File: src/rtl/pwm_pkg.sv
// Shared types and helpers for the PWM stage.
package pwm_pkg;

    // Operating state of the PWM stage.
    typedef enum logic [1:0] {
        IDLE = 2'd0,
        RUN  = 2'd1,
        STOP = 2'd2
    } pwm_state_t;

    // Widest duty value the clamp helper handles.
    localparam int MAX_CW = 64;

    // Limit a requested high-time to the period length; anything at or
    // above K means "high for the whole period".
    function automatic logic [MAX_CW-1:0] clamp_duty(input logic [MAX_CW-1:0] duty,
                                                      input logic [MAX_CW-1:0] k);
        return (duty >= k) ? k : duty;
    endfunction

endpackage

File: src/rtl/pwm_stage_duty_shadow.sv
// Duty-cycle shadow register: accepts new duty values over valid/ready and
// moves them into the active register only at a period boundary.
module duty_shadow
    import pwm_pkg::*;
#(
    parameter int K  = 16,
    parameter int CW = 32
) (
    input  logic          clk,
    input  logic          reset,
    input  logic          boundary,
    input  logic [CW-1:0] duty_in,
    input  logic          duty_valid,
    output logic          duty_ready,
    output logic [CW-1:0] active_duty
);

    logic [CW-1:0] shadow;
    logic          pending;
    logic [CW-1:0] clamped;

    assign clamped    = CW'(clamp_duty(MAX_CW'(duty_in), MAX_CW'(K)));
    assign duty_ready = ~pending;

    // Accept into the shadow when free; hand the shadow over at a boundary.
    // Accept and transfer are mutually exclusive (free vs. pending), so a
    // value accepted on a boundary edge waits for the following boundary.
    always_ff @(posedge clk) begin
        if (reset) begin
            shadow      <= '0;
            pending     <= 1'b0;
            active_duty <= '0;
        end else begin
            if (boundary && pending) begin
                active_duty <= shadow;
                pending     <= 1'b0;
            end
            if (duty_valid && !pending) begin
                shadow  <= clamped;
                pending <= 1'b1;
            end
        end
    end

endmodule

File: src/rtl/pwm_stage.sv
// PWM generator driven by an external modulo-K period counter. Holds the
// run/drain FSM, the duty comparator and the period-done strobe.
//
// state | meaning
// IDLE  | output held low, waiting for en at a boundary
// RUN   | producing PWM, en asserted
// STOP  | en dropped mid-period, finishing the current period
module pwm_stage
    import pwm_pkg::*;
#(
    parameter int K  = 16,
    parameter int CW = 32
) (
    input  logic          clk,
    input  logic          reset,
    input  logic [CW-1:0] count,
    input  logic          en,
    input  logic [CW-1:0] duty_in,
    input  logic          duty_valid,
    output logic          duty_ready,
    output logic          pwm,
    output logic          period_done,
    output logic          busy
);

    pwm_state_t    state;
    pwm_state_t    state_next;
    logic          boundary;
    logic [CW-1:0] active_duty;

    // Out-of-range counts never match, so they are never a boundary.
    assign boundary = (count == CW'(K - 1));
    assign busy     = (state != IDLE);

    duty_shadow #(
        .K  (K),
        .CW (CW)
    ) u_duty_shadow (
        .clk         (clk),
        .reset       (reset),
        .boundary    (boundary),
        .duty_in     (duty_in),
        .duty_valid  (duty_valid),
        .duty_ready  (duty_ready),
        .active_duty (active_duty)
    );

    // Next-state decode for start, drain and cancel-drain.
    always_comb begin
        state_next = state;
        unique case (state)
            IDLE: if (boundary && en) state_next = RUN;
            RUN: begin
                if (!en) state_next = boundary ? IDLE : STOP;
            end
            STOP: begin
                if (en)            state_next = RUN;
                else if (boundary) state_next = IDLE;
            end
            default: state_next = IDLE;
        endcase
    end

    // State register, registered PWM compare and end-of-period strobe.
    always_ff @(posedge clk) begin
        if (reset) begin
            state       <= IDLE;
            pwm         <= 1'b0;
            period_done <= 1'b0;
        end else begin
            state       <= state_next;
            pwm         <= (state != IDLE) && (count < active_duty);
            period_done <= boundary && (state != IDLE);
        end
    end

endmodule

File: config.mk
export PLATFORM = asap7
export DESIGN_NAME = pwm_stage
export DESIGN_NICKNAME = d
export VERILOG_FILES = /design/src/rtl/pwm_pkg.sv /design/src/rtl/pwm_stage_duty_shadow.sv /design/src/rtl/pwm_stage.sv
export SDC_FILE = /design/constraint.sdc
export NUM_CORES = 1
export LEC_CHECK = 0
export ABC_AREA = 1
export BUFFER_PORTS_ARGS = -buffer_cell BUFx2_ASAP7_75t_R
export CORE_MARGIN = 1
export CORE_UTILIZATION = 49
export CORNER = TC
export DETAILED_ROUTE_END_ITERATION = 16
export PLACE_DENSITY = 0.82
export SYNTH_ARGS = -nofsm -noshare
export SYNTH_HDL_FRONTEND = slang
export SYNTH_SLANG_ARGS = --single-unit
File: constraint.sdc
# times in ps, capacitances in fF
create_clock -name clk -period 380 [get_ports clk]
set_input_delay 57 -clock clk [delete_from_list [all_inputs] [get_ports clk]]
set_output_delay 57 -clock clk [all_outputs]
set_load 5 [all_outputs]
==> results.py, run 1 <==
metrics = {
    "detailed_routing": {
        "drt-vias-per-instance": 5.24,
        "drc": 0,
        "initialDrtViolationCount": 5,
        "final_antenna_net_count": 0,
        "firstDrtPassIters": 3,
        "wl_microns": 398,
        "drt-wirelength-per-cell_microns": 1.24,
        "via_count": 1681,
    },
    "sta": {
        "final.min_clock_period_ps": 239,
        "period_share": 0.628,
        "whs_ps": 32.3,
        "drv_slew": 0,
        "fmaxAchievable_mhz": 4190,
        "slew_headroom": 0.721,
        "rsz0062_at_grt": "false",
        "skew_ps": 4.08,
        "tns_ps": 0,
        "setup_viol": 0,
        "worstMarginPinSlew_ps": 89.3,
        "hold_viol": 0,
    },
    "worst_hold_path": {
        "hold_path.class": "in -> reg",
    },
    "grt": {
        "grt_util_all_layers": 0.0743,
        "grt_max_degree": 13,
        "grt_pass1_vias": 1736,
        "grt_pass1_wl_microns": 664,
        "grt_overflow": 0,
    },
    "clock_tree": {
        "clk_path_buf_depth": 2,
        "cts_tree": "built",
        "cts-root-buf": "BUFx2",
        "h-tree-depth": 1,
        "hold_buffers": 0,
        "cts.sinks": 15,
        "clk_pin_slew_worst_paths_ps": 29,
        "cts_resized": 0,
        "clk_latency_ps": 44,
        "cts_made_buffers": 3,
        "postCtsSetupBuffers": 0,
    },
    "setup_path": {
        "worstPathArrival_ps": 182,
        "crit_type": "reg -> out",
        "path_buf_inv": 1,
        "worst_path_largest_cell_delay_ps": 92,
        "cp-start-kind": "flop",
        "endpoint_kind": "output pin",
        "critPathRequiredTime_ps": 323,
        "path_delay_family": "flip-flops",
        "cp_max_fo": 8,
        "crit_chain": "BUFx2",
        "critPathSlowestCell": "DFFHQNx1",
    },
    "layout": {
        "antenna_cells": 0,
        "drive_above_1_share": 0.327,
        "syn2layout_area_growth_pct": 32.9,
        "nNetsFinal": 344,
    },
    "floorplan": {
        "fp-row-count": 23,
        "ios": 72,
        "core_area_sq_um": 39.9,
        "die_x_microns": 8.46,
        "dieHeight_microns": 8.46,
        "dieArea_sq_um": 71.5,
        "start_util": 0.512,
    },
    "synthesis": {
        "ys_ff_latch": 15,
        "synth.avg_cell_area_sq_um": 0.101,
        "synth_fp_nets": 270,
        "yosysWarningCount": 1,
        "synth.distinct_cells": 21,
        "synth_area_sq_um": 20.4,
        "syn-instance-count": 202,
        "ys_seq_area_frac": 0.214,
    },
    "power_and_ir_drop": {
        "ir_drop_v": 0.00166,
        "p_leak_nw": 20.6,
        "power.density_nw_per_um2": 4180,
    },
    "placement": {
        "dp_hpwl_microns": 367,
        "io_buffers": 71,
        "place.gp.congestion": 0.570,
    },
    "status": {
        "outcome": "completed",
    },
    "job": {
        "maxCapViolCount": 0,
    },
}
cell type report:
| cell class | instances | area (sq um) |
|---|---|---|
| sequential | 15 | 4.37 |
| inverter | 39 | 1.71 |
| fill | 245 | 12.8 |
| multi-input combinational | 146 | 14.1 |
| timing repair buffer | 71 | 5.18 |
| tap | 46 | 1.34 |
| clock buffer | 4 | 0.423 |
path summary, 6_finish.rpt:
check | startpoint | to | slack (ps) | cells past startpoint
min | duty_in[1] | u_duty_shadow.shadow[1] | 32 | 3
max | u_duty_shadow.pending | duty_ready | 141 | 1
max reg2reg | u_duty_shadow.pending | u_duty_shadow.shadow[0] | 148 | 6
min reg2reg | u_duty_shadow.active_duty[0] | u_duty_shadow.active_duty[0] | 68 | 3
flip-flops by register name, summed over array words and instances (netlist names):
| signal | count |
|---|---|
| state | 2 |
| period_done | 1 |
| u_duty_shadow.pending | 1 |
| u_duty_shadow.active_duty | 5 |
| pwm | 1 |
| u_duty_shadow.shadow | 5 |
Yosys cell counts, drive strengths merged:
| library cell | instances | area, sq um |
|---|---|---|
| AND2 | 10 | 0.933 |
| AND3 | 5 | 0.437 |
| AND4 | 3 | 0.306 |
| AO21 | 1 | 0.0875 |
| AO22 | 1 | 0.131 |
| AO221 | 1 | 0.146 |
| AOI21 | 11 | 1.28 |
| AOI22 | 1 | 0.146 |
| BUF | 2 | 0.219 |
| DFFHQN | 15 | 4.37 |
| INV | 39 | 1.71 |
| NAND2 | 35 | 3.06 |
| NAND3 | 6 | 0.962 |
| NOR2 | 61 | 5.45 |
| OA21 | 3 | 0.306 |
| OAI21 | 5 | 0.583 |
| OR3 | 1 | 0.0875 |
| OR4 | 2 | 0.204 |
kinds of logic after synthesis:
family / synth area share
buffers and inverters: 0.0942
DFF: 0.214
and+or+nand+nor: 0.560
AOI/OAI and AO/OA: 0.131
through the flow:
step / power (W) / utilization / setup WS (ps) / std cells / area [sq um]
2_1_floorplan: 0.0000649 / - / 142 / 202 / 20.4
5_1_grt: 0.000117 / 0.680 / 134 / 321 / 27.1
3_3_place_gp: 0.0000810 / 0.670 / 148 / 317 / 26.7
3_5_place_dp: 0.0000812 / 0.670 / 146 / 317 / 26.7
4_1_cts: 0.000114 / 0.680 / 140 / 321 / 27.1
6_report: 0.000113 / 0.680 / 141 / 321 / 27.1
layout by cell type (no fill, tap or decap), drive strengths merged, types with 2 or more instances in the layout:
master	instances
NAND3	6
AND3	5
AOI21	11
BUF	75
OR4	2
NAND2	35
INV	39
DFFHQN	15
AND4	3
OAI21	5
OA21	3
AND2	10
NOR2	61
routing by layer:
metal / wire [microns] / GRT usage / up-vias
M4: 61 / 0.0492 / 31
M2: 139 / 0.140 / 792
M6: 0 / 0 / 0
M5: 33 / 0.0403 / 0
M3: 164 / 0.139 / 99
M7: 0 / 0 / -
M1: - / - / 759
where the power goes:
group | internal (W) | leakage (nW) | total [W] | switching, W
sequential | 0.0000469 | 3.30 | 0.0000479 | 0.000000963
clock | 0.0000191 | 0.512 | 0.0000343 | 0.0000152
combinational | 0.0000149 | 16.8 | 0.0000312 | 0.0000163
total | 0.0000809 | 20.6 | 0.000113 | 0.0000325
(Power assumes the default switching activity.)
==> run 2: changes to the inputs <==
--- a/config.mk
+++ b/config.mk
@@ -8,10 +8,10 @@
 export ABC_AREA = 1
 export BUFFER_PORTS_ARGS = -buffer_cell BUFx2_ASAP7_75t_R
 export CORE_MARGIN = 1
-export CORE_UTILIZATION = 49
+export CORE_UTILIZATION = 41
 export CORNER = TC
 export DETAILED_ROUTE_END_ITERATION = 16
-export PLACE_DENSITY = 0.82
+export PLACE_DENSITY = 0.74
 export SYNTH_ARGS = -nofsm -noshare
 export SYNTH_HDL_FRONTEND = slang
 export SYNTH_SLANG_ARGS = --single-unit
==> constraint.sdc (replaced) <==
# times in ps, capacitances in fF
create_clock -name clk -period 210 [get_ports clk]
set_input_delay 31.5 -clock clk [delete_from_list [all_inputs] [get_ports clk]]
set_output_delay 31.5 -clock clk [all_outputs]
set_load 5 [all_outputs]
==> run 2 against run 1 <==
Global-route usage fell by 1.1 points; via count rose by 1.1%; hold slack got worse by 24 ps; sequential power rose by 79%; core utilization fell by 10 points; wire length rose by 0.25%; setup slack got worse by 130 ps; sequential share of layout area fell by 0.16 points; final area rose by 1.3%; total power rose by 68%; clock power rose by 32%; first-iteration DRC count rose to 6.4 times the previous value; highest routed layer unchanged.
==> results.py, run 2 (synthesis results as in run 1) <==
metrics = {
    "layout": {
        "syn2layout_area_growth_pct": 34.7,
        "nNetsFinal": 348,
        "instances_no_fill": 329,
        "final_cell_mix": "74 x BUFx2, 59 x NOR2x1, 39 x INVx1",
        "layout_commonest_cell": "BUFx2",
        "drive_above_1_share": 0.341,
        "top_regs": "u_duty_shadow.active_duty (5), u_duty_shadow.shadow (5), state (2)",
        "antenna_cells": 0,
    },
    "floorplan": {
        "dieArea_sq_um": 82.0,
        "start_util": 0.431,
        "fp-row-count": 25,
        "die_x_microns": 9.06,
        "ios": 72,
        "core_area_sq_um": 47.4,
        "dieHeight_microns": 9.06,
    },
    "setup_path": {
        "worst_path_largest_cell_delay_ps": 65,
        "path_delay_family": "flip-flops",
        "critPathSlowestCell": "DFFHQNx2",
        "worst_r2r_path_depth": 4,
        "crit_chain": "BUFx3, BUFx2",
        "crit_type": "reg -> out",
        "r2r_slack_ps": 26,
        "cp-start-kind": "flop",
        "worstPathArrival_ps": 171,
        "cp_max_fo": 7,
        "reg2reg_to": "u_duty_shadow.active_duty[0]",
        "critPathRequiredTime_ps": 179,
        "path_buf_inv": 2,
        "regToRegStartpoint": "u_duty_shadow.pending",
        "endpoint_kind": "output pin",
    },
    "sta": {
        "rsz0062_at_grt": "false",
        "fmaxAchievable_mhz": 4930,
        "period_share": 0.966,
        "setup_viol": 0,
        "tns_ps": 0,
        "drv_slew": 0,
        "final.min_clock_period_ps": 203,
        "timing.final.ws_setup_ps": 7.19,
        "hold_viol": 0,
        "worstMarginPinSlew_ps": 74.8,
        "skew_ps": 3.70,
        "whs_ps": 8.75,
        "slew_headroom": 0.766,
    },
    "detailed_routing": {
        "dr_wl_m3_microns": 170,
        "via_count": 1700,
        "drc": 0,
        "final_antenna_net_count": 0,
        "drt-vias-per-instance": 5.17,
        "drt-wirelength-per-cell_microns": 1.21,
        "wl_microns": 399,
        "wl_m2_microns": 138,
        "initialDrtViolationCount": 32,
        "route.m4.wl_microns": 69,
        "firstDrtPassIters": 2,
    },
    "job": {
        "maxCapViolCount": 0,
    },
    "placement": {
        "place_inst": 325,
        "dp_hpwl_microns": 373,
        "place.gp.congestion": 0.527,
        "io_buffers": 71,
        "dp_slack_ps": -1.63,
    },
    "power_and_ir_drop": {
        "finalPower_w": 0.000191,
        "p_leak_nw": 20.9,
        "switching_power_w": 0.0000575,
        "power.density_nw_per_um2": 6930,
        "p_comb_frac": 0.313,
        "pwr-share-clk": 0.238,
        "p_seq_frac": 0.449,
        "ir_drop_v": 0.00190,
        "internal-power_w": 0.000133,
        "switching_share": 0.301,
    },
    "clock_tree": {
        "cts-root-buf": "BUFx2",
        "clk_latency_ps": 43,
        "cts_tree": "built",
        "cts_made_buffers": 3,
        "h-tree-depth": 1,
        "clk_path_buf_depth": 2,
        "cts.sinks": 15,
        "clk_pin_slew_worst_paths_ps": 26,
    },
    "grt": {
        "grt_pass1_wl_microns": 671,
        "grt_overflow": 0,
        "grt_util_all_layers": 0.0634,
        "grt_max_degree": 12,
        "grt_pass1_vias": 1747,
    },
    "status": {
        "outcome": "completed",
    },
    "worst_hold_path": {
        "min_from": "en",
        "min_to": "state[0]",
        "min_path_cells": 3,
        "hold_path.class": "in -> reg",
    },
}
[run 2: changes by cell type in the layout (fill, tap and decap cells not counted)]
cell / previous run / this run
DFFHQNx2: 0 / 1
DFFHQNx1: 15 / 14
BUFx3: 0 / 5
BUFx10: 1 / 0
[run 2: what timing repair did]
item,in CTS,in global routing
resized for setup,0,1
hold endpoints to repair,0,0
setup buffers,0,0
hold buffers,0,0
setup endpoints to repair,0,1
[run 2: area by class of cell]
class	instances	area (sq um)
clock buffers	4	0.292
flip-flops and latches	15	4.39
well taps	50	1.46
multi-input cells	146	14.1
inverters	39	1.71
repair buffers	75	5.54
fillers	305	19.9
[run 2: metrics by stage]
step	util	instance area (sq um)
2_1_floorplan	-	20.4
3_3_place_gp	0.574	27.2
3_5_place_dp	0.574	27.2
4_1_cts	0.580	27.5
5_1_grt	0.581	27.5
6_report	0.581	27.5
[run 2: worst register-to-register path: cells and delay by family (launching register included)]
family          cells  stage delay [ps]
flops               1               65
compound gates      1               14
simple gates        1               19
buf+inv             2               73
[run 2: worst max path at each step]
stage,from,to,slack [ps],cells after the start
2_1_floorplan,u_duty_shadow.pending,u_duty_shadow.shadow[0],-19,7
3_3_place_gp,count[4],u_duty_shadow.active_duty[1],-0.3,8
3_5_place_dp,count[4],u_duty_shadow.active_duty[0],-2,8
4_1_cts,state[0],busy,5,3
5_1_grt,state[0],busy,0.1,3
6_report,u_duty_shadow.pending,duty_ready,7,2
[run 2: power groups by stage]
stage	Combinational, W	Clock, W	Sequential [W]
3_5_place_dp	0.0000600	0	0.0000892
6_report	0.0000597	0.0000453	0.0000856
3_3_place_gp	0.0000597	0	0.0000892
5_1_grt	0.0000627	0.0000486	0.0000856
4_1_cts	0.0000602	0.0000458	0.0000856
2_1_floorplan	0.0000275	0	0.0000900
[run 2: routing by layer]
layer,track usage,part of all wire,vias to the layer above
M1,-,-,767
M2,0.121,0.35,808
M3,0.126,0.43,103
M4,0.0408,0.17,22
M5,0.0211,0.050,0
M6,0,0,0
M7,0,0,-
==> run 3: changes to the inputs <==
--- a/config.mk
+++ b/config.mk
@@ -7,11 +7,15 @@
 export LEC_CHECK = 0
 export ABC_AREA = 1
 export BUFFER_PORTS_ARGS = -buffer_cell BUFx2_ASAP7_75t_R
+export CELL_PAD_IN_SITES_DETAIL_PLACEMENT = 0
+export CELL_PAD_IN_SITES_GLOBAL_PLACEMENT = 1
 export CORE_MARGIN = 1
-export CORE_UTILIZATION = 41
+export CORE_UTILIZATION = 35
 export CORNER = TC
 export DETAILED_ROUTE_END_ITERATION = 16
-export PLACE_DENSITY = 0.74
+export PLACE_DENSITY = 0.76
 export SYNTH_ARGS = -nofsm -noshare
 export SYNTH_HDL_FRONTEND = slang
+export SYNTH_HIERARCHICAL = 1
+export SYNTH_MINIMUM_KEEP_SIZE = 0
 export SYNTH_SLANG_ARGS = --single-unit
==> run 3 against run 2 <==
Global-route usage shrank 1.1 points; total power grew 57%; die area grew 73%; sequential share of layout area shrank 6.4 points; clock power grew 37%; via count grew 44%; maximum frequency grew 0.16%; clock skew shrank 1.1 ps; cell count grew 56%; non-clock buffer count grew 43; largest power group is now combinational cells; register-to-register slack lost 17 ps.
==> results.py, run 3 <==
metrics = {
    "placement": {
        "placed_cell_area_sq_um": 45.0,
        "io_buffers": 71,
        "dp_hpwl_microns": 536,
        "place.gp.congestion": 0.531,
        "dp_slack_ps": -15.0,
    },
    "setup_path": {
        "endpoint_kind": "output pin",
        "path_delay_family": "flip-flops",
        "critPathSlowestCell": "DFFHQNx1",
        "crit_type": "reg -> out",
        "cp.depth": 3,
        "cp_max_fo": 3,
        "worst_r2r_path_depth": 8,
        "critPathRequiredTime_ps": 179,
        "r2r_slack_ps": 8,
        "path_buf_inv": 2,
        "cp-start-kind": "flop",
        "crit_chain": "AND2x4, INVx1, BUFx3",
        "worst_path_largest_cell_delay_ps": 61,
        "worstPathArrival_ps": 171,
    },
    "detailed_routing": {
        "firstDrtPassIters": 2,
        "drt-vias-per-instance": 4.77,
        "drt-wirelength-per-cell_microns": 1.06,
        "wl_microns": 547,
        "via_count": 2453,
        "drc": 0,
        "initialDrtViolationCount": 29,
        "final_antenna_net_count": 0,
    },
    "synthesis": {
        "synthAdderAreaFrac": 0.0153,
        "ys_ff_latch": 15,
        "ys_top_cells_by_area": "NAND2x1 14%, NOR2x1 13%, DFFHQNx1 13%",
        "syn-instance-count": 322,
        "synth_flop_cell": "DFFHQNx1",
        "synth_area_sq_um": 34.4,
        "yosysTopAreaCell": "NAND2x1",
        "synth_xor_area_frac": 0.134,
        "synth-compound-area-share": 0.138,
        "synth_comb_area_leader": "simple AND/OR/NAND/NOR gates",
        "yosysWarningCount": 33,
        "synth.avg_cell_area_sq_um": 0.107,
        "synthSimpleGateAreaFrac": 0.448,
        "synth.distinct_cells": 28,
        "ys_seq_area_frac": 0.127,
        "async_flop_share": 0,
        "synth_top_area_frac": 0.137,
        "synth_common_cells": "54 x INVx1, 54 x NAND2x1, 52 x NOR2x1, 27 x BUFx2",
    },
    "clock_tree": {
        "clk_pin_slew_worst_paths_ps": 28,
        "h-tree-depth": 1,
        "cts_made_buffers": 3,
        "cts_tree": "built",
        "cts-root-buf": "BUFx2",
        "clk_latency_ps": 42,
        "hold_buffers": 0,
        "clk_path_buf_depth": 2,
        "cts.sinks": 15,
    },
    "sta": {
        "fmaxAchievable_mhz": 4940,
        "rsz0062_at_grt": "false",
        "drv_slew": 0,
        "worstMarginPinSlew_ps": 48.3,
        "period_share": 0.964,
        "setup_viol": 0,
        "skew_ps": 2.59,
        "timing.final.ws_setup_ps": 7.51,
        "whs_ps": 8.18,
        "final.min_clock_period_ps": 202,
        "hold_viol": 0,
        "slew_headroom": 0.849,
    },
    "worst_hold_path": {
        "hold_path.class": "in -> reg",
        "min_path_cells": 3,
    },
    "layout": {
        "nNetsFinal": 511,
        "fin_util": 0.474,
        "fill_cells": 544,
        "final_cell_mix": "73 x BUFx2, 53 x NAND2x1, 52 x INVx1, 52 x NOR2x1, 45 x BUFx3",
        "drive_above_1_share": 0.432,
        "fin_area_sq_um": 45.6,
        "syn2layout_area_growth_pct": 32.5,
        "antenna_cells": 0,
        "top_regs": "u_duty_shadow/active_duty (5), u_duty_shadow/shadow (5), state (2)",
        "layout_commonest_cell": "BUFx2",
    },
    "floorplan": {
        "ios": 72,
        "die_x_microns": 11.9,
        "core_area_sq_um": 96.1,
        "dieHeight_microns": 11.9,
        "dieArea_sq_um": 142,
        "fp-row-count": 36,
        "start_util": 0.358,
    },
    "job": {
        "maxCapViolCount": 0,
    },
    "grt": {
        "grt_pass1_wl_microns": 971,
        "grt_pass1_vias": 2656,
        "grt_util_all_layers": 0.0520,
        "grt_overflow": 0,
        "grt_max_degree": 12,
    },
    "status": {
        "outcome": "completed",
    },
    "power_and_ir_drop": {
        "finalPower_w": 0.000300,
        "p_leak_nw": 36.2,
        "ir_drop_v": 0.00240,
        "power.density_nw_per_um2": 6590,
    },
}
run 3: path summary, 6_finish.rpt:
check / startpoint / end
hold reg to reg: u_duty_shadow/shadow[4] / u_duty_shadow/shadow[4]
hold / removal: duty_in[0] / u_duty_shadow/shadow[0]
setup reg to reg: u_duty_shadow/active_duty[3] / pwm
setup / recovery: state[0] / busy
run 3: logic make-up after synthesis:
kind of cell / after synthesis
AOI/OAI and AO/OA: 42
xor gates and xnor gates: 28
adders and majority gates: 4
buffers and inverters: 86
DFF: 15
other: 1
and+or+nand+nor: 146
run 3: cell type report:
type                            count  area, sq um  share of cell area
Clock buffer                        4        0.423             0.00928
Sequential cell                    15         4.37              0.0960
Inverter                           58         2.65              0.0582
Timing Repair Buffer              118         9.48               0.208
Multi-Input combinational cell    220         25.4               0.556
Tap cell                           72         2.10              0.0461
Tie cell                           27         1.18              0.0259
run 3: timing repair:
| action | 4_1_cts | 5_1_grt |
|---|---|---|
| setup endpoints to repair | 1 | 2 |
| setup buffers | 1 | 0 |
| hold endpoints to repair | 0 | 0 |
| resized for setup | 0 | 3 |
run 3: power breakdown:
group | switching [W] | internal [W]
logic | 0.0000769 | 0.0000731
clock network | 0.0000276 | 0.0000346
registers | 0.00000136 | 0.0000865
total | 0.000106 | 0.000194
run 3: worst register-to-register path, delay by kind of cell (launching register included):
kind / cells / stage delay (ps)
flip-flops: 1 / 62
XOR/XNOR: 1 / 35
buffers and inverters: 1 / 14
AO/OA/AOI/OAI: 3 / 43
AND/OR/NAND/NOR: 3 / 37
run 3: per-layer routing:
metal / track usage / vias to the layer above / wire [microns]
M3: 0.110 / 84 / 249
M7: 0 / - / 0
M6: 0 / 0 / 0
M5: 0.00988 / 0 / 22
M1: - / 1144 / -
M2: 0.101 / 1201 / 204
M4: 0.0321 / 24 / 70
run 3: stage by stage:
stage	setup TNS, ps	std cells
after detailed placement	-86.0	509
after global routing	0	514
after floorplan	0	348
after CTS	0	514
final	0	514
after global placement	-77.6	509
